The PDK used here is IHP SG13G2 with a modified .lib file: the timing, capacitance and power values were changed, while the .lef, .gds and wire RC files are unchanged. All results below are for the modified .lib, and differ from what the original PDK gives.

`src/rtl/unpadding_stream.sv`:
```
// -----------------------------------------------------------------------------
// unpadding_stream
//
// Strips a P-pixel border from every side of a padded image stream. Pixels
// arrive in raster order (column fastest, then row, then channel) on a
// valid/ready input. Interior pixels pass through a single-entry output
// register. Border pixels are accepted and dropped.
//
// Parameters:
//   DATA_WIDTH  pixel width in bits
//   D           channel count
//   H, W        unpadded image height / width
//   P           border width on each side (0..8)
//
// Ports:
//   clk         clock, rising edge
//   rst         asynchronous active-high reset
//   in_valid    in_data holds a padded-frame pixel
//   in_ready    block accepts in_data this cycle
//   in_data     padded pixel
//   out_valid   out_data holds an interior pixel
//   out_ready   downstream accepts out_data
//   out_data    interior pixel
//   out_last    final interior pixel of the final channel of a frame
//   border_err  sticky: a non-zero border pixel was accepted
//               (only when UNPADDING_BORDER_CHECK_EN is defined)
//
// Optional feature macro: UNPADDING_BORDER_CHECK_EN
// -----------------------------------------------------------------------------
module unpadding_stream #(
    parameter int unsigned DATA_WIDTH = 16,
    parameter int unsigned D          = 1,
    parameter int unsigned H          = 10,
    parameter int unsigned W          = 10,
    parameter int unsigned P          = 2
) (
    input  logic                  clk,
    input  logic                  rst,
    input  logic                  in_valid,
    output logic                  in_ready,
    input  logic [DATA_WIDTH-1:0] in_data,
    output logic                  out_valid,
    input  logic                  out_ready,
    output logic [DATA_WIDTH-1:0] out_data,
    output logic                  out_last
`ifdef UNPADDING_BORDER_CHECK_EN
    ,
    output logic                  border_err
`endif
);

    localparam int unsigned WP  = W + 2 * P;
    localparam int unsigned HP  = H + 2 * P;
    localparam int unsigned CW  = (WP > 1) ? $clog2(WP) : 1;
    localparam int unsigned RW  = (HP > 1) ? $clog2(HP) : 1;
    localparam int unsigned CHW = (D > 1) ? $clog2(D) : 1;

    localparam logic [CW-1:0]  COL_END   = CW'(WP - 1);
    localparam logic [CW-1:0]  COL_FIRST = CW'(P);
    localparam logic [CW-1:0]  COL_LAST  = CW'(P + W - 1);
    localparam logic [RW-1:0]  ROW_END   = RW'(HP - 1);
    localparam logic [RW-1:0]  ROW_FIRST = RW'(P);
    localparam logic [RW-1:0]  ROW_LAST  = RW'(P + H - 1);
    localparam logic [CHW-1:0] CH_END    = CHW'(D - 1);

    if (P > 8) begin : g_bad_p
        $error("unpadding_stream: P must be in 0..8");
    end

    logic [CW-1:0]         col_q, col_d;
    logic [RW-1:0]         row_q, row_d;
    logic [CHW-1:0]        ch_q, ch_d;
    logic                  out_valid_q, out_valid_d;
    logic [DATA_WIDTH-1:0] out_data_q, out_data_d;
    logic                  out_last_q, out_last_d;

    logic accept;
    logic interior;
    logic frame_last;

    assign in_ready = !out_valid_q || out_ready;
    assign accept   = in_valid && in_ready;

    // Upper bounds use the last interior index so they fit the counter width
    // even when P = 0.
    assign interior = (row_q >= ROW_FIRST) && (row_q <= ROW_LAST) &&
                      (col_q >= COL_FIRST) && (col_q <= COL_LAST);

    assign frame_last = (ch_q == CH_END) && (row_q == ROW_LAST) && (col_q == COL_LAST);

    // Position counters: col fastest, row on col wrap, ch on row wrap.
    always_comb begin
        col_d = col_q;
        row_d = row_q;
        ch_d  = ch_q;
        if (accept) begin
            if (col_q == COL_END) begin
                col_d = '0;
                if (row_q == ROW_END) begin
                    row_d = '0;
                    if (ch_q == CH_END) begin
                        ch_d = '0;
                    end else begin
                        ch_d = ch_q + 1'b1;
                    end
                end else begin
                    row_d = row_q + 1'b1;
                end
            end else begin
                col_d = col_q + 1'b1;
            end
        end
    end

    // Output register: a load takes priority over a drain so a pixel handed
    // off and a new one loaded on the same edge keeps out_valid high.
    always_comb begin
        out_valid_d = out_valid_q;
        out_data_d  = out_data_q;
        out_last_d  = out_last_q;
        if (accept && interior) begin
            out_valid_d = 1'b1;
            out_data_d  = in_data;
            out_last_d  = frame_last;
        end else if (out_ready) begin
            out_valid_d = 1'b0;
        end
    end

    always_ff @(posedge clk or posedge rst) begin
        if (rst) begin
            col_q       <= '0;
            row_q       <= '0;
            ch_q        <= '0;
            out_valid_q <= 1'b0;
            out_data_q  <= '0;
            out_last_q  <= 1'b0;
        end else begin
            col_q       <= col_d;
            row_q       <= row_d;
            ch_q        <= ch_d;
            out_valid_q <= out_valid_d;
            out_data_q  <= out_data_d;
            out_last_q  <= out_last_d;
        end
    end

    assign out_valid = out_valid_q;
    assign out_data  = out_data_q;
    assign out_last  = out_last_q;

`ifdef UNPADDING_BORDER_CHECK_EN
    logic border_err_q, border_err_d;

    assign border_err_d = border_err_q || (accept && !interior && (|in_data));

    always_ff @(posedge clk or posedge rst) begin
        if (rst) begin
            border_err_q <= 1'b0;
        end else begin
            border_err_q <= border_err_d;
        end
    end

    assign border_err = border_err_q;
`endif

endmodule
```
`config.mk`:
```
export PLATFORM = ihp-sg13g2
export DESIGN_NAME = unpadding_stream
export DESIGN_NICKNAME = d
export VERILOG_FILES = /design/src/rtl/unpadding_stream.sv
export SDC_FILE = /design/constraint.sdc
export NUM_CORES = 1
export LEC_CHECK = 0
export ABC_AREA = 1
export BUFFER_PORTS_ARGS = -buffer_cell sg13g2_buf_2
export CORE_UTILIZATION = 40
export DETAILED_ROUTE_END_ITERATION = 8
export LIB_FILES = /design/modified/sg13g2_stdcell_typ_1p20V_25C.lib
export PLACE_DENSITY_LB_ADDON = 0.2
export SYNTH_ARGS = -nofsm -noshare
export SYNTH_HDL_FRONTEND = slang
export SYNTH_SLANG_ARGS = --single-unit
```
`constraint.sdc`:
```
create_clock -name clk -period 0.9 [get_ports clk]
set_input_delay 0.09 -clock clk [delete_from_list [all_inputs] [get_ports clk]]
set_output_delay 0.09 -clock clk [all_outputs]
set_load 0.02 [all_outputs]
```
`ihp-sg13g2_excerpts/config.mk`:
```
# Excerpt of ihp-sg13g2/config.mk
# The design's config.mk overrides what is set with ?=.
export DONT_USE_CELLS += \
sg13g2_lgcp_1 \
sg13g2_sighold \
sg13g2_slgcp_1 \
sg13g2_dfrbp_2
export IO_PLACER_V ?= Metal2
export IO_PLACER_H ?= Metal3
export CORE_MARGIN ?= 17.5
export PLACE_DENSITY ?= 0.65
export MIN_ROUTING_LAYER    ?= Metal2
export MAX_ROUTING_LAYER    ?= Metal5
```
`ihp-sg13g2_excerpts/tech.lef`:
```
# Excerpt of ihp-sg13g2/lef/sg13g2_tech.lef
LAYER Metal2
  TYPE ROUTING ;
  DIRECTION VERTICAL ;
  PITCH 0.48 ;
  WIDTH 0.20 ;
END Metal2
LAYER Metal3
  TYPE ROUTING ;
  DIRECTION HORIZONTAL ;
  PITCH 0.42 ;
  WIDTH 0.20 ;
END Metal3
LAYER Metal4
  TYPE ROUTING ;
  DIRECTION VERTICAL ;
  PITCH 0.48 ;
  WIDTH 0.20 ;
END Metal4
LAYER Metal5
  TYPE ROUTING ;
  DIRECTION HORIZONTAL ;
  PITCH 0.42 ;
  WIDTH 0.20 ;
END Metal5
# Excerpt of ihp-sg13g2/lef/sg13g2_stdcell.lef
SITE CoreSite
  CLASS CORE ;
  SIZE 0.48 BY 3.78 ;
END CoreSite
```
`ihp-sg13g2_excerpts/setRC.tcl`:
```
# Excerpt of ihp-sg13g2/setRC.tcl
# kohm/um and pF/um, for estimates until the routed wires are extracted.
set_layer_rc -layer Metal2 -resistance 2.53519E-03 -capacitance 1.69121E-04
set_layer_rc -layer Metal3 -resistance 1.54329E-03 -capacitance 1.82832E-04
set_layer_rc -layer Metal4 -resistance 6.31424E-04 -capacitance 1.66454E-04
set_layer_rc -layer Metal5 -resistance 6.84051E-04 -capacitance 8.57431E-05
set_wire_rc -signal -resistance 2.07259E-03 -capacitance 1.73072E-04
set_wire_rc -clock -resistance 2.48603E-03 -capacitance 1.44812E-04
```
`ihp-sg13g2_excerpts/modified/cells.lib`:
```
/* modified .lib (not the original values) */
/* Excerpt of the modified library that the flow read. Cells: for some kinds of gate, the type with
   the most instances after synthesis (run 1). Some cells of the worst setup path after layout (run
   1) are included. Delay tables are given for some arcs of that path, cut to the rows and columns
   near its slews and loads. Further tables are examples, with their first few index points only.
   Other cells, attributes and tables are omitted. */
/* /design/modified/sg13g2_stdcell_typ_1p20V_25C.lib (modified) */
library (sg13g2_stdcell_typ_1p20V_25C) {
  delay_model : table_lookup;
  capacitive_load_unit (1,pf);
  leakage_power_unit : "1pW";
  time_unit : "1ns";
  voltage_unit : "1V";
  input_threshold_pct_fall : 50;
  input_threshold_pct_rise : 50;
  nom_voltage : 1.2;
  output_threshold_pct_fall : 50;
  output_threshold_pct_rise : 50;
  slew_lower_threshold_pct_fall : 20;
  slew_lower_threshold_pct_rise : 20;
  slew_upper_threshold_pct_fall : 80;
  slew_upper_threshold_pct_rise : 80;
  power_lut_template (POWER_7x7ds1) {
    variable_1 : input_transition_time;
    variable_2 : total_output_net_capacitance;
  }
  lu_table_template (TIMING_DELAY_7x7ds1) {
    variable_1 : input_net_transition;
    variable_2 : total_output_net_capacitance;
  }
  power_lut_template (passive_POWER_7x1ds1) {
    variable_1 : input_transition_time;
  }
  cell (sg13g2_a21oi_1) {
    area : 9.072;
    cell_leakage_power : 59.528;
    pin (Y) {
      direction : "output";
      function : "!((A1*A2)+B1)";
      timing () {
        related_pin : "A1";
        timing_sense : negative_unate;
        timing_type : combinational;
        cell_rise (TIMING_DELAY_7x7ds1) {
          index_1 ("0.0186, 0.0966");
          index_2 ("0.001, 0.0234");
          values ( \
            "0.0417501, 0.159046", \
            "0.0646565, 0.187934" \
          );
        }
      }
    }
    pin (A1) {
      direction : "input";
      capacitance : 0.00319476;
    }
    pin (A2) {
      direction : "input";
      capacitance : 0.00323246;
    }
    pin (B1) {
      direction : "input";
      capacitance : 0.00305099;
    }
  }
  cell (sg13g2_buf_1) {
    area : 7.2576;
    cell_leakage_power : 47.4363;
    pin (X) {
      direction : "output";
      function : "A";
      timing () {
        related_pin : "A";
        timing_sense : positive_unate;
        timing_type : combinational;
        cell_rise (TIMING_DELAY_7x7ds1) {
          index_1 ("0.0186, 0.0966");
          index_2 ("0.0234, 0.039");
          values ( \
            "0.0795673, 0.109635", \
            "0.102967, 0.133084" \
          );
        }
      }
    }
    pin (A) {
      direction : "input";
      capacitance : 0.00230866;
    }
  }
  cell (sg13g2_dfrbpq_1) {
    area : 48.9888;
    cell_leakage_power : 178.681;
    pin (Q) {
      direction : "output";
      function : "IQ";
      timing () {
        related_pin : "CLK";
        timing_sense : non_unate;
        timing_type : rising_edge;
        cell_fall (TIMING_DELAY_7x7ds1) {
          index_1 ("0.0186, 0.0966");
          index_2 ("0.001, 0.0234");
          values ( \
            "0.178971, 0.242577", \
            "0.222597, 0.286349" \
          );
        }
      }
    }
    pin (CLK) {
      direction : "input";
      capacitance : 0.00213265;
      internal_power () {
        rise_power (passive_POWER_7x1ds1) {
          index_1 ("0.0186, 0.0966");
          values ( \
            "0.0102735, 0.00991427" \
          );
        }
      }
    }
    pin (D) {
      direction : "input";
      capacitance : 0.00109311;
    }
    pin (RESET_B) {
      direction : "input";
      capacitance : 0.00391673;
    }
    ff (IQ,IQN) {
      clear : "RESET_B'";
      clocked_on : "CLK";
      next_state : "D";
    }
  }
  cell (sg13g2_inv_1) {
    area : 5.4432;
    cell_leakage_power : 30.8716;
    pin (Y) {
      direction : "output";
      function : "!(A)";
      timing () {
        related_pin : "A";
        timing_sense : negative_unate;
        timing_type : combinational;
        cell_rise (TIMING_DELAY_7x7ds1) {
          index_1 ("0.0186, 0.0966");
          index_2 ("0.001, 0.0234, 0.039");
          values ( \
            "0.0211816, 0.0874438, 0.131981", \
            "0.0410284, 0.1312, 0.177512" \
          );
        }
      }
      internal_power () {
        related_pin : "A";
        rise_power (POWER_7x7ds1) {
          index_1 ("0.0186, 0.0966, 0.174");
          index_2 ("0.001, 0.0234, 0.039");
          values ( \
            "0.00226237, 0.00290927, 0.00290037", \
            "0.0022617, 0.00254917, 0.00266339", \
            "0.00253509, 0.00246617, 0.00253518" \
          );
        }
      }
    }
    pin (A) {
      direction : "input";
      capacitance : 0.00226529;
    }
  }
  cell (sg13g2_nand2_1) {
    area : 7.2576;
    cell_leakage_power : 46.31;
    pin (Y) {
      direction : "output";
      function : "!(A*B)";
    }
    pin (A) {
      direction : "input";
      capacitance : 0.00274163;
    }
    pin (B) {
      direction : "input";
      capacitance : 0.00282921;
    }
  }
  cell (sg13g2_nand2_2) {
    area : 10.8864;
    pin (Y) {
      direction : "output";
      function : "!(A*B)";
      timing () {
        related_pin : "A";
        timing_sense : negative_unate;
        timing_type : combinational;
        cell_fall (TIMING_DELAY_7x7ds1) {
          index_1 ("0.0186, 0.0966");
          index_2 ("0.001, 0.0468, 0.078");
          values ( \
            "0.0285918, 0.132342, 0.200835", \
            "0.0501241, 0.174982, 0.244307" \
          );
        }
      }
    }
    pin (A) {
      direction : "input";
      capacitance : 0.00531204;
    }
    pin (B) {
      direction : "input";
      capacitance : 0.00542747;
    }
  }
  cell (sg13g2_nor2_1) {
    area : 7.2576;
    cell_leakage_power : 43.1202;
    pin (Y) {
      direction : "output";
      function : "!(A+B)";
      timing () {
        related_pin : "A";
        timing_sense : negative_unate;
        timing_type : combinational;
        cell_fall (TIMING_DELAY_7x7ds1) {
          index_1 ("0.0186, 0.0966");
          index_2 ("0.001, 0.0234");
          values ( \
            "0.0176029, 0.0536616", \
            "0.0360057, 0.0862729" \
          );
        }
      }
      timing () {
        related_pin : "B";
        timing_sense : negative_unate;
        timing_type : combinational;
        cell_fall (TIMING_DELAY_7x7ds1) {
          index_1 ("0.0186, 0.0966, 0.174");
          index_2 ("0.001, 0.0234");
          values ( \
            "0.0153571, 0.0516184", \
            "0.0302375, 0.0838467", \
            "0.0381805, 0.10791" \
          );
        }
      }
      internal_power () {
        related_pin : "B";
        rise_power (POWER_7x7ds1) {
          index_1 ("0.0186, 0.0966, 0.174");
          index_2 ("0.001, 0.0234");
          values ( \
            "0.00229732, 0.00272701", \
            "0.00221153, 0.00246651", \
            "0.00237001, 0.00244376" \
          );
        }
      }
    }
    pin (A) {
      direction : "input";
      capacitance : 0.00231092;
    }
    pin (B) {
      direction : "input";
      capacitance : 0.00221849;
    }
  }
  cell (sg13g2_nor2_2) {
    area : 10.8864;
    pin (Y) {
      direction : "output";
      function : "!(A+B)";
      timing () {
        related_pin : "B";
        timing_sense : negative_unate;
        timing_type : combinational;
        cell_rise (TIMING_DELAY_7x7ds1) {
          index_1 ("0.0186, 0.0966, 0.174");
          index_2 ("0.001, 0.0234");
          values ( \
            "0.0217426, 0.069522", \
            "0.0361094, 0.0932694", \
            "0.0435022, 0.113129" \
          );
        }
      }
    }
    pin (A) {
      direction : "input";
      capacitance : 0.00441052;
    }
    pin (B) {
      direction : "input";
      capacitance : 0.00425928;
    }
  }
  cell (sg13g2_xnor2_1) {
    area : 14.5152;
    cell_leakage_power : 124.651;
    pin (Y) {
      direction : "output";
      function : "!(A^B)";
      timing () {
        related_pin : "A";
        timing_sense : non_unate;
        timing_type : combinational;
        cell_rise (TIMING_DELAY_7x7ds1) {
          index_1 ("0.0186, 0.0966");
          index_2 ("0.001, 0.0234, 0.039");
          values ( \
            "0.0353575, 0.12117, 0.179626", \
            "0.0532596, 0.142079, 0.200771" \
          );
        }
      }
    }
    pin (A) {
      direction : "input";
      capacitance : 0.0047223;
    }
    pin (B) {
      direction : "input";
      capacitance : 0.00427418;
    }
  }
}
```
# results with the modified .lib
### Yosys cells after proc, flatten, opt, wreduce, memory -nomap -nowiden

Cells that the tools add are included.

* word-level logic and storage cells: 35
* output and inout port bits: 19
* RAM bits: 0
* input port bits: 20
* bits in latches: 0
* bits in read-only memories: 0
* memories: 0
* register bits after elaboration: 27

* multipliers: 0
* muxes and demuxes: 5
* equal/unequal tests: 4
* add/sub/neg operators: 3
* shift-type cells: 0
* reduce and logical (&&, ||, !) cells: 12
* divide/modulo/power cells: 0
* bitwise logic cells: 1
* order comparisons: 4

Operators by type and width (number)
* == test 4 bit (second input constant): 4
* adder 4 x 1 -> 4 bit (second input constant): 2
* greater-or-equal comparator 4 x 2 -> 1 bit (second input constant): 2
* less-or-equal comparator 4 bit (second input constant): 2
* 2-to-1 mux 4 bit: 2
* logical AND 1 bit: 7
* 2-to-1 mux 1 bit: 3
* AND reduction 3 bit: 1
* AND reduction 2 bit: 1
* nonzero test 2 bit: 1
* adder 1 bit (second input constant): 1
* zero test 1 bit: 1
* logical OR 1 bit: 1
* inverter 1 bit: 1

### Longest topological paths before layout

Gate-level depths: netlist (run 1).

* depth after elaboration: 6
* depth in mapped cells: 8
* depth with buffers taken out: 8

### Worst setup path before layout (run 1)

OpenSTA, ideal clock, no wires.

* path type: register to register
* from: register out_valid_q, in the netlist out_valid
* to: register out_data_q[10], in the netlist out_data[10]
* buffers on the path: 1
* period minus slack after synthesis: 0.782 ns
* path slack: 0.118 ns
* library setup time: 0.133 ns
* cell stages (with the launch flop): 9
* required time: 0.767 ns
* arrival: 0.648 ns
* path through: dfrbpq_1 -> inv_2 -> nor2_2 -> nor2_2 -> nand2_2 -> nor2_2 -> buf_8 -> nor2_1 -> nor2_2

* cells in the longest elaborated chain, start to end: 4

Ends and longest elaborated chain
* start, declared: RTL line 73 `logic out_valid_q, out_valid_d;`
* start signal, assigned: RTL line 142 `out_valid_q <= out_valid_d;`
* zero test 1 bit: RTL line 81 `assign in_ready = !out_valid_q || out_ready;`
* logical OR 1 bit: RTL line 81
* logical AND 1 bit: RTL line 82 `assign accept = in_valid && in_ready;`
* logical AND 1 bit: RTL line 121 `if (accept && interior) begin`
* end signal, assigned: RTL line 143 `out_data_q <= out_data_d;`
* end, declared: RTL line 74 `logic [DATA_WIDTH-1:0] out_data_q, out_data_d;`

Every way passes these cells.
A chain may end at the register's enable or synchronous reset.

### Worst setup path in the final report (run 1)

* from: register row_q[3]
* to: register out_data_q[9], in the netlist out_data[9]

* cells in the longest elaborated chain, start to end: 5
* elaborated cells between the ends (all ways): 6
* classes of those cells: order compare (2); reduce/logical (4)

Ends and longest elaborated chain
* start, declared: RTL line 71 `logic [RW-1:0] row_q, row_d;`
* start signal, assigned: RTL line 140 `row_q <= row_d;`
* greater-or-equal comparator 4 x 2 -> 1 bit / less-or-equal comparator 4 bit (equally long branches): RTL line 86 `assign interior = (row_q >= ROW_FIRST) && (row_q <= ROW_LAST) &&`
* logical AND 1 bit (*) (2 in series): RTL line 86
* logical AND 1 bit (*): RTL line 87 `(col_q >= COL_FIRST) && (col_q <= COL_LAST);`
* logical AND 1 bit (*): RTL line 121

Every way passes the cells marked *; elsewhere a longest branch is shown, timed or not.

### The excerpt's cells in the synthesized netlist (run 1)

Instances and area
* nor2_1: number 50, area of all instances 362.9 µm²
* dfrbpq_1: number 26, area of all instances 1273.7 µm²
* inv_1: number 15, area of all instances 81.6 µm²
* nor2_2: number 14, area of all instances 152.4 µm²
* nand2_1: number 8, area of all instances 58.1 µm²
* xnor2_1: number 2, area of all instances 29.0 µm²
* nand2_2: number 2, area of all instances 21.8 µm²
* buf_1: number 2, area of all instances 14.5 µm²
* a21oi_1: number 1, area of all instances 9.1 µm²
* types not in the excerpt (5): number 31, area of all instances 292.1 µm²
* total: number 151, area of all instances 2295.2 µm²

### Slew, load and delay along the final worst setup path (run 1)

With extracted wires. A load is pins plus wire; the timer also models wire resistance, so a delay can differ from the table's value at that load.

* path type: register to register
* clock arrival at the launching flip-flop: 0.1238 ns

Arc by arc
* dfrbpq_1: arc CLK -> Q, transitions rise -> fall, wire delay to the input 0.0000 ns, input transition 0.0273 ns, fanout 5, load capacitance 0.0174 pF, cell delay 0.2304 ns, arrival at the output 0.3541 ns
* inv_1: arc A -> Y, transitions fall -> rise, wire delay to the input 0.0002 ns, input transition 0.0711 ns, fanout 2, load capacitance 0.0084 pF, cell delay 0.0619 ns, arrival at the output 0.4162 ns
* nor2_1: arc A -> Y, transitions rise -> fall, wire delay to the input 0.0000 ns, input transition 0.0516 ns, fanout 2, load capacitance 0.0086 pF, cell delay 0.0397 ns, arrival at the output 0.4559 ns
* nor2_2: arc A -> Y, transitions fall -> rise, wire delay to the input 0.0001 ns, input transition 0.0291 ns, fanout 1, load capacitance 0.0067 pF, cell delay 0.0418 ns, arrival at the output 0.4978 ns
* nand2_2: arc A -> Y, transitions rise -> fall, wire delay to the input 0.0001 ns, input transition 0.0320 ns, fanout 5, load capacitance 0.0183 pF, cell delay 0.0729 ns, arrival at the output 0.5707 ns
* nor2_2: arc B -> Y, transitions fall -> rise, wire delay to the input 0.0002 ns, input transition 0.0705 ns, fanout 4, load capacitance 0.0138 pF, cell delay 0.0620 ns, arrival at the output 0.6328 ns
* buf_1: arc A -> X, transitions rise -> rise, wire delay to the input 0.0001 ns, input transition 0.0552 ns, fanout 8, load capacitance 0.0306 pF, cell delay 0.1041 ns, arrival at the output 0.7371 ns
* nor2_1: arc B -> Y, transitions rise -> fall, wire delay to the input 0.0003 ns, input transition 0.0901 ns, fanout 1, load capacitance 0.0048 pF, cell delay 0.0380 ns, arrival at the output 0.7753 ns
* nor2_2: arc B -> Y, transitions fall -> rise, wire delay to the input 0.0000 ns, input transition 0.0245 ns, fanout 1, load capacitance 0.0052 pF, cell delay 0.0319 ns, arrival at the output 0.8073 ns

* arrival: 0.8074 ns
* required time: 0.8923 ns
* path slack: 0.0849 ns

# results with the modified .lib
==> results of run 1 <==
==> timing repair <==
action	in CTS	in global routing
setup endpoints to repair	0	16
endpoints found under the hold margin	0	0
hold buffers	0	0
resized for setup	0	2
==> cell families after synthesis <==
group / synth area share, %
AO/OA/AOI/OAI: 0.3953
XOR/XNOR: 1.265
buffers and inverters: 6.166
flip-flops: 55.49
AND/OR/NAND/NOR: 36.68
==> final cells by class <==
type / instances / area (µm²)
clock inverter: 2 / 10.89
inverter: 18 / 105.2
multi-input combinational: 104 / 880.0
sequential: 26 / 1274
timing repair buffer: 48 / 419.1
fill: 336 / 2651
clock buffer: 5 / 72.58
==> path summary, 6_finish.rpt <==
kind                              start      endpoint  slack, ps  cells after the start
min                          in_data[8]   out_data[8]        120                      3
min in group asynchronous           rst   out_data[9]        240                      2
max reg2reg                    row_q[3]   out_data[9]         80                      8
min reg2reg                out_data[15]  out_data[15]        290                      2
max                            row_q[3]   out_data[9]         80                      8
max in group asynchronous           rst      out_last        490                      3
==> power breakdown <==
part	internal, mW	switching, mW	total (mW)
Sequential	2.16	0.200	2.36
Clock	0.278	0.206	0.484
Combinational	0.741	0.889	1.63
Total	3.18	1.29	4.47
==> critical path: stages (launching register included) <==
cell      delay (ps)
dfrbpq_1         230
inv_1             60
nor2_1            40
nor2_2            40
nand2_2           70
nor2_2            60
buf_1            100
nor2_1            40
nor2_2            30
==> cells in the mapped netlist <==
library cell   n
nand2_1        8
nor3_1        25
a21oi_1        1
nand2_2        2
nor2b_1        1
nor2_1        50
inv_1         15
inv_2          3
buf_8          1
dfrbpq_1      26
nor4_1         1
buf_1          2
xnor2_1        2
nor2_2        14
==> metal layers <==
layer / GRT usage [%] / share of wire (%) / wire length, µm / vias up
Metal5: 0 / 0 / 0 / -
Metal4: 0.4319 / 4.0 / 171 / 0
Metal3: 7.512 / 42 / 1782 / 21
Metal2: 12.92 / 54 / 2277 / 445
Metal1: - / - / - / 593
==> cell usage in the layout, fill, tap and decap left out <==
cell type	netlist	final
a21oi_1	1	1
buf_1	2	9
buf_2	0	39
buf_4	0	5
dfrbpq_1	26	26
inv_1	15	16
inv_2	3	4
nand2_1	8	8
nand2_2	2	2
nor2_1	50	50
nor2_2	14	14
nor2b_1	1	1
nor3_1	25	25
nor4_1	1	1
xnor2_1	2	2
==> flip-flops by register name, indices dropped and copies added, names as in the netlist <==
signal / flops
row_q: 4
out_valid: 1
out_last: 1
out_data: 16
col_q: 4
==> results.ini, run 1 <==
[run_status]
status = completed

[clocking]
clk_path_buf_depth = 2
cts_buffers = 5
root_buffer = buf_4
cts.sinks = 26
path_clk_slew_ps = 30
cts_tree = done
htreeDepth = 2
cts_setup_buffers = 0
clock_latency_ps = 130

[timing]
setup_tns_ps = 0
min_period_ps = 815.1
fmax_mhz = 1227
drv_fanout = 0
skew_ps = 1.678
tightest_slew_ps = 116.5
max_slew_margin_pct = 95.35
layout_setup_ws_ps = 84.91
holdWs_ps = 119.9
slew_violations = 0
finalHoldViolCount = 0
fin_crit_sh_pct = 90.57
setup_viol = 0
rsz0062_at_grt = no

[final_layout]
syn_to_final_growth_pct = 20.32
nets = 223
fin_cells = 203
final_util_pct = 51.02
n_antenna_cell = 0
final_layout_size_suffix_gt1_share_pct = 31.53
design_area_mm2 = 0.002762

[floorplanning]
die_h_um = 110.8
start_util_pct = 42.41
rows = 19
die_area_mm2 = 0.01227
io_pins = 39
die_w_um = 110.8
taps = 0
core-area_mm2 = 0.005412

[synth]
syn_nets = 171
ys_top_cells_by_area = dfrbpq_1, nor2_1, nor3_1
avgSynthCellArea_um2 = 15.20
synth-seq-cells = 26
yosys.area.top_type_share_pct = 55.49
synth.distinct_cells = 14
synthCells = 151
syn_area_mm2 = 0.002295
yosysSeqAreaShare_pct = 55.49
yosysWarnings = 1
synth_top_area_cell = dfrbpq_1

[setup_path]
worstSetupStartpointType = flop
crit_required_ps = 890
cp_max_fo = 8
end_kind = flop
crit_type = reg -> reg
worst-endpoint-arrival_ps = 810

[global_route]
antenna_found_initial = 0
grt.total_usage_pct = 5.027
gr-total-overflow = 0
grt_pass1_vias = 1117
grt_first_pass_wirelength_um = 6854
grt_max_degree = 9

[detailed_routing]
routedWlPerCell_um = 20.84
route.detailed.drc = 0
route.vias.total = 1059
first_iter_violations = 64
ant_nets = 0
routed_wl_um = 4231
drtPass1Iterations = 4
viasPerCell = 5.217

[placed_design]
finalWeightedCongestion = 0.5132
place_area_mm2 = 0.002674
hpwl_um = 3461
dp_cells = 196
place_ws_ps = 82.49
port_buffers = 38

[power]
p_leak_nw = 108.9
finalPower_mw = 4.475
power_density_mw_per_mm2 = 1620
vdd_drop_max_mv = 7.708

[flow_run]
maxCapViolCount = 0

[min_path]
hp-class = in -> reg

No activity file was read; power rests on OpenSTA's default activity.
==> inputs of run 2 (changes only) <==
==> constraint.sdc (replaced) <==
create_clock -name clk -period 0.9 [get_ports clk]
set_input_delay 0 -clock clk [delete_from_list [all_inputs] [get_ports clk]]
set_output_delay 0 -clock clk [all_outputs]
set_load 0.02 [all_outputs]
# results with the modified .lib
==> run 2 against run 1 <==
Sequential power hardly changed. Core utilization up 0.20 points. Register-to-register slack about the same. Die area did not move. Routed wire length down 4.0%. Non-clock buffer count grew 1. Setup slack gained 7.8 ps. Critical path depth stayed put. Clock power increased by 0.8%. First-iteration DRC count did not move. Largest power group unchanged.
==> results.ini, run 2 (synthesis results as in run 1) <==
[floorplanning]
die_area_mm2 = 0.01227  ; unchanged
die_w_um = 110.8  ; unchanged
rows = 19  ; unchanged
io_pins = 39  ; unchanged
taps = 0  ; unchanged
die_h_um = 110.8  ; unchanged
start_util_pct = 42.41  ; unchanged
core-area_mm2 = 0.005412  ; unchanged

[final_layout]
fin_cells = 204  ; +0.49%
layout_common_cells = nor2_1, buf_2, dfrbpq_1, nor3_1, inv_1
n_antenna_cell = 0  ; unchanged
final_layout_size_suffix_gt1_share_pct = 32.35  ; +0.83 points
syn_to_final_growth_pct = 20.79
nets = 224  ; +0.45%
final_common_cell = nor2_1
largest_reg_flops = 16  ; unchanged

[timing]
setup_viol = 0  ; unchanged
tightest_slew_ps = 161.1  ; +44.57 ps
layout_setup_ws_ps = 92.70  ; +7.783 ps
skew_ps = 1.370  ; -0.3076 ps
holdWs_ps = 28.31  ; -91.55 ps
fmax_mhz = 1239  ; +0.96%
finalHoldViolCount = 0  ; unchanged
rsz0062_at_grt = no
slew_violations = 0  ; unchanged
setup_tns_ps = 0  ; unchanged
fin_crit_sh_pct = 89.70  ; -0.86 points
min_period_ps = 807.3  ; -7.783 ps
max_slew_margin_pct = 93.58  ; -1.8 points
drv_fanout = 0  ; unchanged

[setup_path]
worst-endpoint-arrival_ps = 800  ; about the same
cp_max_fo = 8  ; unchanged
end_kind = flop
worstSetupStartpointType = flop
crit_type = reg -> reg
cp_common_cell = nor2_2
r2r-start = row_q[3]
crit_required_ps = 900  ; about the same
path_cells = inv_1 > nor2_1 > nor2_2 > nand2_2 > buf_1 > buf_2 > nor3_1 > nor2_2
crit_start = row_q[3]
crit_slowest_cell = dfrbpq_1
slowest_delay_ps = 230  ; about the same

[power]
clockPowerShare_pct = 10.9  ; about the same
switching_share_pct = 28.52  ; -0.40 points
internal-power_mw = 3.197  ; +0.52%
vdd_drop_max_mv = 8.141  ; +5.6%
switching_power_mw = 1.276  ; -1.4%
pwr-share-comb_pct = 36.6  ; +0.2 points
p_leak_nw = 110.1  ; +1.1%
power_density_mw_per_mm2 = 1613  ; -0.44%
seq_power_share_pct = 52.5  ; -0.3 points

[global_route]
gr-total-overflow = 0  ; unchanged
antenna_found_initial = 0  ; unchanged
grt.total_usage_pct = 4.892  ; -0.13 points
grt_first_pass_wirelength_um = 6660  ; -2.8%
grt_pass1_vias = 1135  ; +1.6%
grt_max_degree = 9  ; unchanged

[placed_design]
hpwl_um = 3374  ; -2.5%
finalWeightedCongestion = 0.5134  ; about the same
place_ws_ps = 64.64  ; -17.85 ps
dp_cells = 196  ; unchanged
port_buffers = 38  ; unchanged

[clocking]
htreeDepth = 2  ; unchanged
cts_tree = done
cts.sinks = 26  ; unchanged
path_clk_slew_ps = 30  ; about the same
cts_buffers = 5  ; unchanged
clk_path_buf_depth = 2  ; unchanged
root_buffer = buf_4
clock_latency_ps = 130  ; about the same

[run_status]
status = completed

[min_path]
hp-class = in -> reg
min-delay-start = in_data[1]

[detailed_routing]
routed_wl_um = 4060  ; -4.0%
route.detailed.drc = 0  ; unchanged
route.vias.total = 1051  ; -0.76%
first_iter_violations = 64  ; unchanged
viasPerCell = 5.152  ; -1.2%
ant_nets = 0  ; unchanged
routedWlPerCell_um = 19.90  ; -4.5%
drtPass1Iterations = 4  ; unchanged

[flow_run]
maxCapViolCount = 0  ; unchanged

[run 2: cell count changes in the layout (fill, tap and decap cells not counted), sizes merged]
cell	before	now
buf	53	54
[run 2: cell type report]
type                            count  area [µm²]
Fill cell                         324        2640
Sequential cell                    26        1274
Multi-Input combinational cell    104       880.0
Timing Repair Buffer               49       430.0
Inverter                           18       105.2
Clock buffer                        5       72.58
Clock inverter                      2       10.89
[run 2: timing repair]
action | 4_1_cts | 5_1_grt
endpoints found under the hold margin | 0 | 0
hold buffers | 0 | 0
setup buffers | 0 | 1
setup endpoints to repair | 0 | 16
gates resized for setup | 0 | 3
[run 2: per-stage QoR]
stage	total power, mW	instance area (µm²)	util, %
after floorplan	3.382	2295	-
after global placement	3.955	2676	49.45
after detailed placement	3.996	2676	49.45
after CTS	4.500	2760	50.99
after global routing	4.803	2772	51.22
final	4.473	2772	51.22
[run 2: power groups by stage]
stage	Sequential [mW]	Combinational (mW)	Clock, mW
floorplan	2.54	0.840	0
global placement	2.35	1.60	0
detailed placement	2.36	1.63	0
CTS	2.35	1.64	0.505
global route	2.40	1.84	0.561
finish	2.35	1.64	0.488
[run 2: final timing paths]
check | endpoint | cells past startpoint | slack, ps
max in group asynchronous | col_q[0] | 3 | 530
worst min register to register | out_data[5] | 2 | 300
worst max register to register | out_data[8] | 8 | 90
worst max-delay path | out_data[8] | 8 | 90
min in group asynchronous | out_data[13] | 2 | 200
worst min-delay path | out_data[1] | 3 | 30
[run 2: worst max-delay path: cells and delay by family (launching register included)]
kind,cells,cell delay [ps]
buf+inv,3,200
flops,1,230
simple gates,5,260
[run 2: per-layer routing]
metal   GRT usage (%)  up-vias  wire [µm]
Metal5              0        -          0
Metal4         0.2748        0         64
Metal3          7.658       15       1719
Metal2          12.25      439       2276
Metal1              -      597          -
==> inputs of run 3 (changes only) <==
==> constraint.sdc (replaced) <==
create_clock -name clk -period 0.9 [get_ports clk]
set_input_delay 0 -clock clk [delete_from_list [all_inputs] [get_ports clk]]
set_output_delay 0 -clock clk [all_outputs]
set_load 0.1 [all_outputs]
# results with the modified .lib
==> run 3 against run 2 <==
Sequential power is essentially flat. Combinational power increased by 68%. Register-to-register slack hardly changed. Non-clock buffer count is 1 lower. Flip-flop and latch count unchanged. First-iteration DRC count up 41%. Routed wire length grew 5.0%. Global-route usage increased by 0.12 points. Hold slack worse by 1.1 ps. Fmax decreased by 0.11%.
==> results.ini, run 3 (synthesis results as in run 1) <==
[clocking]
path_clk_slew_ps = 30  ; about the same
root_buffer = buf_4
clk_path_buf_depth = 2  ; unchanged
cts_tree = done
clock_latency_ps = 130  ; about the same
cts_buffers = 5  ; unchanged
htreeDepth = 2  ; unchanged
cts_hold_buf = 0  ; unchanged
cts.sinks = 26  ; unchanged

[timing]
layout_setup_ws_ps = 91.80  ; -0.8911 ps
drv_fanout = 0  ; unchanged
skew_ps = 2.772  ; +1.401 ps
fmax_mhz = 1237  ; -0.11%
min_period_ps = 808.2  ; +0.8911 ps
max_slew_margin_pct = 93.82  ; +0.24 points
setup_viol = 0  ; unchanged
finalHoldViolCount = 0  ; unchanged
tightest_slew_ps = 155.0  ; -6.116 ps
holdWs_ps = 27.26  ; -1.058 ps
fin_crit_sh_pct = 89.80  ; +0.099 points
slew_violations = 0  ; unchanged
setup_tns_ps = 0  ; unchanged
rsz0062_at_grt = no

[power]
switching_share_pct = 42.90  ; +14 points
power_density_mw_per_mm2 = 2033  ; +26%
p_leak_nw = 108.9  ; -1.0%
internal-power_mw = 3.212  ; +0.48%
switching_power_mw = 2.413  ; +89%
clockPowerShare_pct = 8.7  ; -2.2 points
finalPower_mw = 5.625  ; +26%
pwr-share-comb_pct = 49.0  ; +12 points
seq_power_share_pct = 42.3  ; -10 points
vdd_drop_max_mv = 13.33  ; +64%

[global_route]
antenna_found_initial = 0  ; unchanged
grt.total_usage_pct = 5.010  ; +0.12 points
grt_first_pass_wirelength_um = 6616  ; -0.66%
gr-total-overflow = 0  ; unchanged
grt_max_degree = 9  ; unchanged
grt_pass1_vias = 1062  ; -6.4%

[detailed_routing]
route.detailed.drc = 0  ; unchanged
wl_metal4_um = 171  ; +170%
wl_metal2_um = 2262  ; -0.62%
ant_nets = 0  ; unchanged
drtPass1Iterations = 4  ; unchanged
wl_metal3_um = 1830  ; +6.5%
routed_wl_um = 4264  ; +5.0%
routedWlPerCell_um = 21.00  ; +5.5%
highest_layer = Metal4
viasPerCell = 5.458  ; +5.9%
first_iter_violations = 90  ; +41%
route.vias.total = 1108  ; +5.4%

[floorplanning]
start_util_pct = 42.41  ; unchanged
die_w_um = 110.8  ; unchanged
taps = 0  ; unchanged
core-area_mm2 = 0.005412  ; unchanged
io_pins = 39  ; unchanged
die_area_mm2 = 0.01227  ; unchanged
rows = 19  ; unchanged
die_h_um = 110.8  ; unchanged

[placed_design]
port_buffers = 38  ; unchanged
hpwl_um = 3445  ; +2.1%
place_ws_ps = 78.67  ; +14.03 ps
place_area_mm2 = 0.002676  ; unchanged
finalWeightedCongestion = 0.5014  ; -2.3%

[setup_path]
crit_type = reg -> reg
worstSetupStartpointType = flop
worst-endpoint-arrival_ps = 790  ; about the same
end_kind = flop
cp_max_fo = 8  ; unchanged
crit_required_ps = 890  ; about the same

[final_layout]
n_antenna_cell = 0  ; unchanged
regArea_mm2 = 0.001277  ; +0.28%
nets = 223  ; -0.45%
syn_to_final_growth_pct = 20.55
largest_reg_flops = 16  ; unchanged
multiInputGateArea_um2 = 880.0  ; unchanged
layout_common_cells = nor2_1, buf_2, nor3_1, dfrbpq_1, inv_1
design_area_mm2 = 0.002767  ; -0.20%
fillers = 339  ; +4.6%
final_common_cell = nor2_1
final_layout_size_suffix_gt1_share_pct = 33.00  ; +0.65 points

[min_path]
hp-class = in -> reg

[flow_run]
maxCapViolCount = 0  ; unchanged

[run_status]
status = completed

[run 3: changes by cell type in the layout (fill, tap and decap cells not counted), sizes merged]
cell	delta
buf	-1
[run 3: stage by stage]
stage                     std cells  util, %
final                           203    51.12
after detailed placement        196    49.45
after CTS                       203    50.99
after floorplan                 151        -
after global placement          196    49.45
after global routing            203    51.12
[run 3: layout make-up]
class,count,area share (%)
timing repair buffer,48,15.28
clock buffer,5,2.623
sequential,26,46.16
multi-input combinational,104,31.80
clock inverter,2,0.3934
inverter,18,3.738
[run 3: power groups by stage]
| stage | registers, mW | clock network [mW] | logic (mW) |
|---|---|---|---|
| after global placement | 2.37 | 0 | 2.72 |
| after detailed placement | 2.38 | 0 | 2.77 |
| final | 2.38 | 0.487 | 2.76 |
| after global routing | 2.42 | 0.564 | 2.95 |
| after floorplan | 3.62 | 0 | 0.876 |
| after CTS | 2.38 | 0.506 | 2.77 |
[run 3: worst paths after layout]
check | slack, ps | depth (start not counted) | endpoint | startpoint
worst max-delay path | 90 | 8 | out_data[14] | col_q[2]
worst min-delay path | 30 | 3 | out_data[1] | in_data[1]
worst max register to register | 90 | 8 | out_data[14] | col_q[2]
worst min register to register | 300 | 2 | out_data[12] | out_data[12]
max in group asynchronous | 540 | 3 | out_valid | rst
min in group asynchronous | 200 | 2 | out_data[4] | rst
[run 3: per-layer routing]
metal / GRT usage, % / vias to the layer above
Metal3: 7.776 / 40
Metal1: - / 594
Metal4: 0.1178 / 0
Metal2: 12.80 / 474
Metal5: 0 / -
[run 3: critical path, stage by stage, from the launching register on]
cell      delay (ps)
dfrbpq_1         230
nand2_2           70
inv_2             40
nor2_2            40
nand2_2           80
nor2_2            70
buf_2             80
nor2_1            30
nor2_1            40
[run 3: timing repair]
item	in CTS	in global routing
setup buffers	0	0
endpoints found under the setup margin	0	14
gates resized for setup	0	4
hold endpoints to repair	0	0
